File: src/rtl/axi_slv_wr.sv
// AXI write-only slave with one outstanding burst, backed by a byte-writable word memory.
// Optional build macro AXI_SLV_WR_WLAST_CHK_EN: wlast disagreeing with awlen ends the burst with SLVERR.

`ifndef AXI_ID_WIDTH
`define AXI_ID_WIDTH 4
`endif
`ifndef AXI_ADDR_WIDTH
`define AXI_ADDR_WIDTH 32
`endif
`ifndef AXI_LEN_WIDTH
`define AXI_LEN_WIDTH 8
`endif
`ifndef AXI_SIZE_WIDTH
`define AXI_SIZE_WIDTH 3
`endif
`ifndef AXI_BURST_WIDTH
`define AXI_BURST_WIDTH 2
`endif
`ifndef AXI_USER_WIDTH
`define AXI_USER_WIDTH 4
`endif
`ifndef AXI_DATA_WIDTH
`define AXI_DATA_WIDTH 32
`endif
`ifndef AXI_RESP_WIDTH
`define AXI_RESP_WIDTH 2
`endif

module axi_slv_wr #(
  parameter int MEM_DEPTH = 64
) (
  input  logic                         clk,
  input  logic                         rst,
  input  logic [`AXI_ID_WIDTH-1:0]     axi_slv_awid,
  input  logic [`AXI_ADDR_WIDTH-1:0]   axi_slv_awaddr,
  input  logic [`AXI_LEN_WIDTH-1:0]    axi_slv_awlen,
  input  logic [`AXI_SIZE_WIDTH-1:0]   axi_slv_awsize,
  input  logic [`AXI_BURST_WIDTH-1:0]  axi_slv_awburst,
  input  logic [`AXI_USER_WIDTH-1:0]   axi_slv_awuser,
  input  logic                         axi_slv_awvalid,
  output logic                         axi_slv_awready,
  input  logic [`AXI_DATA_WIDTH-1:0]   axi_slv_wdata,
  input  logic [`AXI_DATA_WIDTH/8-1:0] axi_slv_wstrb,
  input  logic                         axi_slv_wlast,
  input  logic [`AXI_USER_WIDTH-1:0]   axi_slv_wuser,
  input  logic                         axi_slv_wvalid,
  output logic                         axi_slv_wready,
  output logic [`AXI_ID_WIDTH-1:0]     axi_slv_bid,
  output logic [`AXI_RESP_WIDTH-1:0]   axi_slv_bresp,
  output logic [`AXI_USER_WIDTH-1:0]   axi_slv_buser,
  output logic                         axi_slv_bvalid,
  input  logic                         axi_slv_bready
);

  // state | meaning
  // IDLE  | awready high, waiting for a write address
  // WDATA | accepting write beats of the latched burst
  // BRESP | presenting the write response until bready

  localparam int AW       = `AXI_ADDR_WIDTH;
  localparam int LW       = `AXI_LEN_WIDTH;
  localparam int SW       = `AXI_SIZE_WIDTH;
  localparam int RW       = `AXI_RESP_WIDTH;
  localparam int STRB_W   = `AXI_DATA_WIDTH / 8;
  localparam int ADDR_LSB = $clog2(STRB_W);
  localparam int IDX_W    = $clog2(MEM_DEPTH);

  localparam logic [SW-1:0] MAX_SIZE = SW'(ADDR_LSB);
  localparam logic [RW-1:0] OKAY     = RW'(0);
  localparam logic [RW-1:0] SLVERR   = RW'(2);

  typedef enum logic [1:0] {IDLE, WDATA, BRESP} state_t;

  state_t                       state, state_nxt;
  logic [`AXI_ID_WIDTH-1:0]     id_q;
  logic [AW-1:0]                addr_q, addr_nxt, step, wrap_mask;
  logic [LW-1:0]                len_q, beat_q;
  logic [SW-1:0]                size_q;
  logic [`AXI_BURST_WIDTH-1:0]  burst_q;
  logic [`AXI_USER_WIDTH-1:0]   user_q;
  logic                         err_q;
  logic [RW-1:0]                resp_q;
  logic                         aw_hs, w_hs, last_beat, beat_end, wlast_err;
  logic [IDX_W-1:0]             idx;
  logic                         unused_sig;

  logic [`AXI_DATA_WIDTH-1:0]   mem [MEM_DEPTH];

  always_ff @(posedge clk) begin
    if (rst) state <= IDLE;
    else     state <= state_nxt;
  end

  always_comb begin
    state_nxt       = state;
    axi_slv_awready = 1'b0;
    axi_slv_wready  = 1'b0;
    axi_slv_bvalid  = 1'b0;
    last_beat       = (beat_q == len_q);
`ifdef AXI_SLV_WR_WLAST_CHK_EN
    beat_end  = last_beat || axi_slv_wlast;
    wlast_err = axi_slv_wlast != last_beat;
`else
    beat_end  = last_beat;
    wlast_err = 1'b0;
`endif
    unique case (state)
      IDLE: begin
        axi_slv_awready = !rst;
        if (axi_slv_awvalid && !rst) state_nxt = WDATA;
      end
      WDATA: begin
        axi_slv_wready = !rst;
        if (axi_slv_wvalid && beat_end) state_nxt = BRESP;
      end
      BRESP: begin
        axi_slv_bvalid = 1'b1;
        if (axi_slv_bready) state_nxt = IDLE;
      end
      default: state_nxt = IDLE;
    endcase
    aw_hs = axi_slv_awvalid && axi_slv_awready;
    w_hs  = axi_slv_wvalid && axi_slv_wready;
  end

  // WRAP lengths are 2/4/8/16 beats, so the wrap window is a power-of-two mask
  always_comb begin
    step      = AW'(1) << size_q;
    wrap_mask = ((AW'(len_q) + AW'(1)) << size_q) - AW'(1);
    unique case (burst_q)
      2'b00:   addr_nxt = addr_q;
      2'b10:   addr_nxt = (addr_q & ~wrap_mask) | ((addr_q + step) & wrap_mask);
      default: addr_nxt = addr_q + step;
    endcase
  end

  always_ff @(posedge clk) begin
    if (rst) begin
      id_q    <= '0;
      addr_q  <= '0;
      len_q   <= '0;
      size_q  <= '0;
      burst_q <= '0;
      user_q  <= '0;
      beat_q  <= '0;
      err_q   <= 1'b0;
      resp_q  <= OKAY;
    end else begin
      if (aw_hs) begin
        id_q    <= axi_slv_awid;
        addr_q  <= axi_slv_awaddr;
        len_q   <= axi_slv_awlen;
        size_q  <= axi_slv_awsize;
        burst_q <= axi_slv_awburst;
        user_q  <= axi_slv_awuser;
        beat_q  <= '0;
        err_q   <= (axi_slv_awburst == 2'b11) || (axi_slv_awsize > MAX_SIZE);
      end
      if (w_hs) begin
        beat_q <= beat_q + LW'(1);
        addr_q <= addr_nxt;
        if (beat_end) resp_q <= (err_q || wlast_err) ? SLVERR : OKAY;
      end
    end
  end

  assign idx = addr_q[ADDR_LSB +: IDX_W];

  // memory is deliberately left out of reset
  always_ff @(posedge clk) begin
    if (w_hs && !err_q) begin
      for (int i = 0; i < STRB_W; i++) begin
        if (axi_slv_wstrb[i]) mem[idx][8*i +: 8] <= axi_slv_wdata[8*i +: 8];
      end
    end
  end

  assign axi_slv_bid   = id_q;
  assign axi_slv_buser = user_q;
  assign axi_slv_bresp = resp_q;

  assign unused_sig = ^{axi_slv_wuser, axi_slv_wlast};

endmodule

File: config.mk
export PLATFORM = asap7
export DESIGN_NAME = axi_slv_wr
export DESIGN_NICKNAME = d
export VERILOG_FILES = /design/src/rtl/axi_slv_wr.sv
export SDC_FILE = /design/constraint.sdc
export NUM_CORES = 1
export LEC_CHECK = 0
export BUFFER_PORTS_ARGS = -buffer_cell BUFx4_ASAP7_75t_R
export CORE_ASPECT_RATIO = 1.2
export CORE_MARGIN = 1
export CORE_UTILIZATION = 30
export CORNER = BC
export DETAILED_ROUTE_END_ITERATION = 8
export PLACE_DENSITY = 0.64
export SYNTH_ARGS = -nofsm -noshare
export SYNTH_HDL_FRONTEND = slang
export SYNTH_SLANG_ARGS = --single-unit
export TNS_END_PERCENT = 20
File: constraint.sdc
# times in ps, capacitances in fF
create_clock -name clk -period 255 [get_ports clk]
set_clock_uncertainty 20 [all_clocks]
set_input_delay 76.5 -clock clk [delete_from_list [all_inputs] [get_ports clk]]
set_output_delay 76.5 -clock clk [all_outputs]
set_load 0.5 [all_outputs]
# After elaboration in Yosys (flattened, before gate mapping)
# Index checks and enable logic that the tools add are counted.
dict set report word_totals {
  register_bits 29
}
dict set report classes {
  add_sub_neg 1
  magnitude_cmp 1
  eq_ne 7
  n_mux 10
  n_reduce_logical 10
}
# operator count
set ops {}
lappend ops {{$mux W8} 2}
lappend ops {{$add A8 B1 Y8 const B} 1}
lappend ops {{$eq A8 B8 Y1} 1}
lappend ops {{$mux W2} 4}
lappend ops {{$ne A2 B2 Y1 const B} 3}
lappend ops {{$pmux W2 S3} 1}
lappend ops {{$eq A2 B2 Y1 const B} 2}
lappend ops {{$logic_and A1 B1 Y1} 4}
lappend ops {{$gt A3 B2 Y1 const B} 1}
lappend ops {{$mux W1} 3}
lappend ops {{$reduce_and A3 Y1} 1}
lappend ops {{$eq A2 B1 Y1 const B} 1}
lappend ops {{$logic_not A2 Y1} 1}
lappend ops {{$reduce_and A2 Y1} 1}
lappend ops {{$reduce_bool A2 Y1} 1}
lappend ops {{$logic_not A1 Y1} 1}
lappend ops {{$logic_or A1 B1 Y1} 1}

# Logic depth before layout (Yosys ltp)
# Gate-level depths: netlist (run 1).
dict set report logic_depth {
  ltp_word 5
  depth_mapped 7
  ltp_nobuf 5
}

# Least setup slack after synthesis (run 1)
# OpenSTA, ideal clock, no wires.
dict set report synth_timing {
  path_type {input port to output port}
  start {input rst}
  end {output axi_slv_wready}
  arrival_time_ps 140.4
  setup_slack_ps 18.1
  path_stages 4
  path_buffers 2
  cell_sequence {INVx1 > BUFx3 > BUFx2 > AND3x1}
}
dict set report synth_via {
  elab_chain_len 2
}
# item line
set synth_lines {}
lappend synth_lines {{from (decl)} 33} ;# input logic rst,
lappend synth_lines {{$logic_not A1 Y1} 113} ;# axi_slv_wready = !rst;
lappend synth_lines {{$mux W1} 107} ;# unique case (state)
lappend synth_lines {{to (decl)} 47} ;# output logic axi_slv_wready,
# No other way between the ends.

# Worst setup path in the final report (run 1)
dict set report layout_timing {
  start {input rst}
  end {output axi_slv_awready}
}
dict set report layout_via {
  elab_chain_len 2
}
# item line
set layout_lines {}
lappend layout_lines {{$logic_not A1 Y1} 109} ;# axi_slv_awready = !rst;
lappend layout_lines {{$mux W1} 107}
lappend layout_lines {{to (decl)} 41} ;# output logic axi_slv_awready,
# No other way between the ends.

==> qor.yml, run 1 <==
grt_pass1_wl_um: 580
period_needed_ps: 251
ant_nets: 0
initial_core_util_pct: 31.2
max_slew_margin_pct: 81.4
netlist_area_um2: 19.8
area_delta_synth_final_pct: 30.9
routed_wl_um: 347
cts_max_level: 1
fp.dieArea_um2: 102
die_w_um: 9.41
rsz0062_at_grt: "no"
core_um2: 63.5
drt-pass1-iter-count: 2
postLayoutCoreUtil_pct: 40.8
required_ps: 159
run_status: "completed"
synth-seq-area-share_pct: 41.3
die_h_um: 10.9
yosys.area.top_type: "DFFHQNx1"
synthAdderAreaFrac_pct: 0
synth_comb_area_leader: "compound AO/OA/AOI/OAI gates"
cp-start-kind: "input port"
instances_no_fill: 256
power_mw: 0.353
numPortBuffers: 37
grt_max_degree: 17
nNetsFinal: 292
reg2reg_slack_ps: 36
syn_nets: 250
dp_hpwl_um: 282
hp-class: "reg -> reg"
max_cap_violations: 0
async_flop_share_pct: 0
synth_ff_type: "DFFHQNx1"
drive_gt1_share_pct: 45.8
synth_compound_area_share_pct: 28.5
setup_viol: 0
viasPerCell: 5.48
drtIter0Drc: 28
timing.fmax_ghz: 3.98
synth.distinct_cells: 24
reg2reg_depth: 5
hold_viol: 0
hold_depth: 2
synth_area_leaders: "DFFHQNx1 (41%), OA21x2 (9.8%), OAI21x1 (7.7%)"
synth_top_area_share_pct: 41.3
rr_startpoint: "beat_q[0]"
grtUsageTotal_pct: 4.34
ir_drop_mv: 2.82
fin_crit_sh_pct: 98.6
worstMarginPinSlew_ps: 59.4
yosys_warnings: 1
n_antenna_cell: 0
regToRegEndpoint: "axi_slv_bresp[1]"
cp.arrival_ps: 155
grt_overflow: 0
synth.avg_cell_area_um2: 0.131
final_cell_area_um2: 25.9
pre_cts_ws_ps: 4.73
synth-xor-area-share_pct: 6.56
clock_latency_ps: 38
slew_violations: 0
finalSetupTns_ps: 0
synth_seq_cells: 28
cts_made_buffers: 3
wire_per_inst_um: 1.36
vias: 1404
min_from: "len_q[5]"
first_global_vias: 1440
crit_type: "in -> out"
critPathMaxFanout: 7
cts_buffer_depth: 2
std_cell_rows: 32
syn_inst: 151
io_pins: 112
drc: 0
whs_ps: 29.1
cts_num_sinks: 28
hold_end: "len_q[5]"
layout_setup_ws_ps: 3.67
gp_congestion: 0.493
yosys.area_share.simple_pct: 14.8
clockRootBuffer: "BUFx2"
power_leakage_nw: 15.6
worst_setup_path_end_kind: "output port"
cts_tree: "done"
dp_cells: 251
dpl_cell_area_um2: 25.4
powerDensity_nw_per_um2: 13600
clkTransAtPathRegs_ps: 34
## synth_stat cells (4+ instances only)
library cell	count
NAND2x1	4
OAI21x1	13
DFFHQNx1	28
AO21x1	14
OA21x2	19
OR4x1	6
INVx1	18
XOR2x2	7
OR3x1	7
OA211x2	5
BUFx2	8
## critical path: stages
cell and delay [ps]:
BUFx4 17, INVx1 18, AND3x1 23, BUFx4 19
## how the worst max path moves through the flow
| stage | start | to | slack (ps) | depth (start not counted) |
|---|---|---|---|---|
| finish | rst | axi_slv_awready | 4 | 4 |
| global route | rst | axi_slv_awready | 0.3 | 4 |
| CTS | state[0] | axi_slv_wready | 2 | 3 |
| detailed placement | rst | axi_slv_awready | 5 | 4 |
| global placement | rst | axi_slv_awready | 4 | 4 |
| floorplan | rst | axi_slv_wready | 18 | 4 |
## state kept, by name, indices dropped and copies added, names as in the netlist
| signal | count |
|---|---|
| err_q | 1 |
| beat_q | 8 |
| len_q | 8 |
| state | 2 |
| axi_slv_bresp | 1 |
| axi_slv_bid | 4 |
| axi_slv_buser | 4 |
## logic make-up after synthesis
family,after synthesis
AO/OA/AOI/OAI,54
XOR/XNOR,8
buffers and inverters,29
flip-flops,28
other,1
AND/OR/NAND/NOR,31
## repair_timing
action / in CTS / in global routing
gates resized for setup: 0 / 1
hold buffers: 0 / 0
setup endpoints to repair: 0 / 1
setup buffers: 0 / 1
## power breakdown
part           internal (mW)  switching [mW]
Combinational         0.0567          0.0314
Sequential             0.181         0.00853
Clock                 0.0256          0.0495
Total                  0.263          0.0894
## layer usage
metal / vias to the layer above / wire (um) / share of wire [%] / track usage (%)
M7: - / 0 / 0 / 0
M6: 0 / 0 / 0 / 0
M5: 0 / 26 / 7.5 / 2.31
M4: 27 / 21 / 6.1 / 1.85
M3: 53 / 176 / 51 / 9.11
M2: 731 / 123 / 35 / 7.84
M1: 593 / - / - / -
## layout by cell type, fill, tap and decap left out, drive strengths merged
| cell | Yosys | routed |
|---|---|---|
| AND2 | 1 | 1 |
| AND3 | 3 | 3 |
| AND4 | 3 | 3 |
| AO21 | 14 | 14 |
| AO221 | 1 | 1 |
| AOI21 | 2 | 2 |
| BUF | 11 | 52 |
| DFFHQN | 28 | 28 |
| INV | 18 | 18 |
| NAND2 | 5 | 5 |
| NOR2 | 3 | 3 |
| OA21 | 19 | 19 |
| OA211 | 5 | 5 |
| OAI21 | 13 | 13 |
| OR2 | 2 | 2 |
| OR3 | 7 | 7 |
| OR4 | 6 | 6 |
| OR5 | 1 | 1 |
| TIELO | 1 | 1 |
| XOR2 | 8 | 8 |
## final cells by class
| cell class | count | area (um2) |
|---|---|---|
| Inverter | 18 | 0.787 |
| Timing Repair Buffer | 48 | 4.80 |
| Fill cell | 357 | 37.6 |
| Multi-Input combinational cell | 93 | 9.87 |
| Tap cell | 64 | 1.87 |
| Clock buffer | 4 | 0.335 |
| Sequential cell | 28 | 8.18 |
| Tie cell | 1 | 0.0437 |
No activity file was read; power rests on OpenSTA's default activity.
==> inputs of run 2 (changes only) <==
--- a/config.mk
+++ b/config.mk
@@ -15,4 +15,4 @@
 export SYNTH_ARGS = -nofsm -noshare
 export SYNTH_HDL_FRONTEND = slang
 export SYNTH_SLANG_ARGS = --single-unit
-export TNS_END_PERCENT = 20
+export TNS_END_PERCENT = 1
==> constraint.sdc (replaced) <==
# times in ps, capacitances in fF
create_clock -name clk -period 253 [get_ports clk]
set_clock_uncertainty 20 [all_clocks]
set_input_delay 75.9 -clock clk [delete_from_list [all_inputs] [get_ports clk]]
set_output_delay 75.9 -clock clk [all_outputs]
set_load 0.5 [all_outputs]
==> run 2 against run 1 <==
  * Flip-flop and latch count did not move
  * Count of clock-buffer cells in the layout is 1 lower
  * Die area stayed put
  * Sequential power about the same
  * Final area rose by 0.23%
==> qor.yml, run 2 (synthesis gave the netlist of run 1 again) <==
whs_ps: 29.0  # -0.123 ps
crit_buf_inv: 3  # unchanged
reg2reg_depth: 5  # unchanged
initial_core_util_pct: 31.2  # unchanged
clockRootBuffer: "BUFx2"
grt_overflow: 0  # unchanged
cts_tree: "done"
ir_drop_mv: 2.56  # -9.1%
n_antenna_cell: 0  # unchanged
final_common_cell: "BUFx4"
grt_pass1_wl_um: 592  # +2.1%
cp-startpoint: "rst"
std_cell_rows: 32  # unchanged
area_delta_synth_final_pct: 31.2
required_ps: 157  # about the same
slew_violations: 0  # unchanged
drtIter0Drc: 31  # +11%
numPortBuffers: 37  # unchanged
rr_startpoint: "beat_q[4]"
dr_wl_m3_um: 170  # -3.4%
drt-m2-wl_um: 120  # -2.4%
cts_num_sinks: 28  # unchanged
ctsHoldBuffers: 0  # unchanged
die_h_um: 10.9  # unchanged
pre_cts_ws_ps: 3.92  # -0.808 ps
m4WireLength_um: 26  # +24%
rsz0062_at_grt: "no"
setup_viol: 0  # unchanged
hold_depth: 2  # unchanged
cp-start-kind: "input port"
max_cap_violations: 0  # unchanged
cp.arrival_ps: 154  # about the same
timing.fmax_ghz: 4.00
powerDensity_nw_per_um2: 13500  # -0.63%
core_um2: 63.5  # unchanged
cts_max_level: 1  # unchanged
finalSetupTns_ps: 0  # unchanged
power_leakage_nw: 15.7  # +0.74%
critPathMaxFanout: 7  # unchanged
vias: 1383  # -1.5%
path_depth: 4  # unchanged
ant_nets: 0  # unchanged
cpMaxStageDelayCell: "AND3x1"
dp_hpwl_um: 285  # +0.96%
top_regs: "beat_q (8), len_q (8)"
fp.dieArea_um2: 102  # unchanged
max_slew_margin_pct: 86.1  # +4.6 points
clkTransAtPathRegs_ps: 34  # about the same
period_needed_ps: 250
grtUsageTotal_pct: 4.47  # +0.14 points
cpMostUsedCell: "BUFx4"
worstPathCellList: "BUFx4 > INVx1 > AND3x1 > BUFx4"
hp-class: "reg -> reg"
layout_setup_ws_ps: 3.24  # -0.420 ps
drc: 0  # unchanged
grt_max_degree: 17  # unchanged
cpPeakStageDelay_ps: 23  # about the same
run_status: "completed"
nNetsFinal: 293  # +0.34%
wire_per_inst_um: 1.35  # -0.39%
first_global_vias: 1412  # -1.9%
cts_buffer_depth: 2  # unchanged
gp_congestion: 0.494  # +0.12%
drt-pass1-iter-count: 4  # +2
clock_latency_ps: 38  # about the same
hold_viol: 0  # unchanged
min_from: "len_q[6]"
cp_top_family: "buffers and inverters"
die_w_um: 9.41  # unchanged
routed_wl_um: 347  # unchanged
final_cell_mix: "BUFx4 (37), DFFHQNx1 (27), OA21x2 (19)"
cts_made_buffers: 3  # unchanged
worstMarginPinSlew_ps: 44.6  # -14.8 ps
viasPerCell: 5.38  # -1.9%
drive_gt1_share_pct: 46.6  # +0.80 points
fin_crit_sh_pct: 98.7
io_pins: 112  # unchanged
crit_type: "in -> out"
worst_setup_path_end_kind: "output port"
-- run 2: changes by cell type in the layout (fill, tap and decap cells not counted) --
cell	before	now
BUFx3	10	11
INVx2	0	1
BUFx4f	1	0
INVx1	18	17
INVx3	0	1
-- run 2: repair_timing --
item	in CTS	in global routing
cloned	0	0
setup buffers	0	1
setup endpoints to repair	1	1
resized for setup	1	1
endpoints found under the hold margin	0	0
-- run 2: worst paths after layout --
| check | to | slack [ps] |
|---|---|---|
| max | axi_slv_awready | 3 |
| min | len_q[6] | 29 |
| max reg2reg | axi_slv_bresp[1] | 43 |
| min reg2reg | len_q[6] | 29 |
-- run 2: cell type report --
cell class | count | area (um2)
Clock buffer | 3 | 0.219
Clock inverter | 1 | 0.0729
Fill cell | 323 | 37.5
Inverter | 18 | 0.802
Multi-Input combinational cell | 93 | 9.87
Sequential cell | 28 | 8.18
Tap cell | 64 | 1.87
Tie cell | 1 | 0.0437
Timing Repair Buffer | 49 | 4.88
-- run 2: layer usage --
layer  share of wire (%)  GRT usage [%]  up-vias
M7                     0              0        -
M6                     0              0        0
M5                   8.4           2.88        0
M4                   7.5           1.69       29
M3                    49           8.99       62
M2                    35           8.34      697
M1                     -              -      595
-- run 2: per-stage QoR --
step                      cells  cell area (um2)  total power, mW  util (%)
final                       257             25.9            0.351      40.9
after CTS                   256             25.8            0.355      40.7
after global placement      252             25.5            0.286      40.2
after global routing        257             25.9            0.363      40.9
after floorplan             151             19.8            0.254         -
after detailed placement    252             25.5            0.286      40.2
-- run 2: power by group --
part           internal, mW  switching (mW)
Sequential            0.182         0.00828
Combinational        0.0575          0.0321
Clock                0.0188          0.0522
-- run 2: tightest hold or removal path, delay by kind of cell (launching register included) --
family / cells / cell delay [ps]
flops: 1 / 45
compound gates: 2 / 19
==> inputs of run 3 (changes only) <==
--- a/config.mk
+++ b/config.mk
@@ -8,10 +8,10 @@
 export BUFFER_PORTS_ARGS = -buffer_cell BUFx4_ASAP7_75t_R
 export CORE_ASPECT_RATIO = 1.2
 export CORE_MARGIN = 1
-export CORE_UTILIZATION = 30
+export CORE_UTILIZATION = 42
 export CORNER = BC
 export DETAILED_ROUTE_END_ITERATION = 8
-export PLACE_DENSITY = 0.64
+export PLACE_DENSITY = 0.83
 export SYNTH_ARGS = -nofsm -noshare
 export SYNTH_HDL_FRONTEND = slang
 export SYNTH_SLANG_ARGS = --single-unit
==> run 3 against run 2 <==
  * First-iteration DRC count down 3.2%
  * Register-to-register slack worse by 7 ps
  * Setup slack gained 2.6 ps
  * Flip-flop and latch count did not move
  * Highest routed layer unchanged
==> qor.yml, run 3 (synthesis gave the netlist of run 1 again) <==
fin_crit_sh_pct: 97.7  # -1.0 points
initial_core_util_pct: 43.7  # +13 points
cts_num_sinks: 28  # unchanged
run_status: "completed"
clkTransAtPathRegs_ps: 33  # about the same
grt_max_degree: 15  # -2
regToRegEndpoint: "axi_slv_bresp[1]"
core_um2: 45.3  # -29%
cp-startpoint: "state[0]"
power_frac_seq_pct: 55.7  # +1.4 points
clock_latency_ps: 37  # about the same
drc: 0  # unchanged
layout_setup_ws_ps: 5.83  # +2.58 ps
gp_congestion: 0.483  # -2.2%
rsz0062_at_grt: "no"
powerDensity_nw_per_um2: 13500  # about the same
critPathMaxFanout: 8  # +1
cts_setup_buffers: 0  # unchanged
required_ps: 157  # about the same
power.switching_mw: 0.0884  # -4.5%
pre_cts_ws_ps: 7.49  # +3.58 ps
nNetsFinal: 290  # -1.0%
finalSetupTns_ps: 0  # unchanged
clkPwrFrac_pct: 18.8  # -1.4 points
p_int_mw: 0.255  # -1.3%
routed_wl_um: 339  # -2.3%
final_cell_area_um2: 25.4  # -2.2%
drt-pass1-iter-count: 2  # -2
hold_viol: 0  # unchanged
setup_viol: 0  # unchanged
cts_tree: "done"
grt_pass1_wl_um: 589  # -0.51%
clockRootBuffer: "BUFx2"
drive_gt1_share_pct: 45.0  # -1.7 points
max_cap_violations: 0  # unchanged
fp.dieArea_um2: 78.6  # -23%
ant_nets: 0  # unchanged
swShare_pct: 25.7  # -0.64 points
final_common_cell: "BUFx4"
reg2reg_depth: 5  # unchanged
viasPerCell: 5.79  # +7.5%
regArea_um2: 8.18  # unchanged
worst_setup_path_end_kind: "output port"
cts_max_level: 1  # unchanged
n_antenna_cell: 0  # unchanged
dp_hpwl_um: 272  # -4.3%
first_global_vias: 1417  # +0.35%
rr_startpoint: "beat_q[0]"
std_cell_rows: 27  # -16%
die_h_um: 9.52  # -13%
comb_power_share_pct: 25.5  # about the same
cts_made_buffers: 3  # unchanged
die_w_um: 8.26  # -12%
period_needed_ps: 247  # -2.58 ps
power_leakage_nw: 15.5  # -1.5%
timing.fmax_ghz: 4.05  # +1.0%
numPortBuffers: 37  # unchanged
drtIter0Drc: 30  # -3.2%
grtUsageTotal_pct: 5.85  # +1.4 points
max_slew_margin_pct: 81.3  # -4.8 points
crit_end: "axi_slv_wready"
grt_overflow: 0  # unchanged
vias: 1406  # +1.7%
crit_type: "reg -> out"
ctsHoldBuffers: 0  # unchanged
min_from: "len_q[3]"
wire_per_inst_um: 1.40  # +3.3%
top_regs: "beat_q (8), len_q (8)"
io_pins: 112  # unchanged
multi_input_area_um2: 9.87  # unchanged
postLayoutCoreUtil_pct: 56.0  # +15 points
cts_buffer_depth: 2  # unchanged
fillers: 244  # -24%
slew_violations: 0  # unchanged
cp-start-kind: "register"
worstMarginPinSlew_ps: 60.0  # +15.4 ps
reg2reg_slack_ps: 36  # -7 ps
hp-class: "reg -> reg"
cp.arrival_ps: 151  # -3 ps
final_cell_mix: "BUFx4 (37), DFFHQNx1 (27), OA21x2 (19)"
area_delta_synth_final_pct: 28.2
ir_drop_mv: 2.66  # +4.0%
cts-resized-gates: 0  # -1
dpl_cell_area_um2: 25.1  # -1.6%
whs_ps: 29.0  # +0.0261 ps
[run 3: power by group through the flow]
| stage | logic [mW] | clock network [mW] | registers [mW] |
|---|---|---|---|
| final | 0.0877 | 0.0645 | 0.191 |
| after global routing | 0.0918 | 0.0696 | 0.192 |
| after CTS | 0.0882 | 0.0651 | 0.191 |
| after detailed placement | 0.0879 | 0 | 0.197 |
| after floorplan | 0.0581 | 0 | 0.196 |
| after global placement | 0.0876 | 0 | 0.197 |
[run 3: final cells by class]
type                       count  area share [%]
tie                            1           0.173
clock buffer                   3           0.863
inverter                      18            3.11
sequential                    28            32.3
tap                           54            6.21
timing repair buffer          46            18.5
multi-input combinational     93            38.9
[run 3: worst min path at each step]
stage / to / slack (ps) / cells after the start
after floorplan: len_q[6] / 27 / 2
after global placement: len_q[1] / 28 / 2
after detailed placement: len_q[3] / 28 / 2
after CTS: len_q[3] / 29 / 2
after global routing: len_q[1] / 30 / 2
final: len_q[3] / 29 / 2
[run 3: routing by layer]
layer  vias to the layer above  GRT usage (%)  wire length (um)
M1                         588              -                 -
M2                         729           11.5               123
M3                          69           11.2               154
M4                          20           2.50                34
M5                           0           3.64                26
M6                           0              0                 0
M7                           -              0                 0
[run 3: stage by stage]
step	instances	total power, mW
CTS	243	0.345
finish	243	0.343
global placement	240	0.285
detailed placement	240	0.285
floorplan	151	0.254
global route	243	0.353
[run 3: worst max-delay path, stage by stage, from the launching register on]
cell	delay, ps
DFFHQNx2	58
INVx1	18
AND3x1	20
BUFx4	17
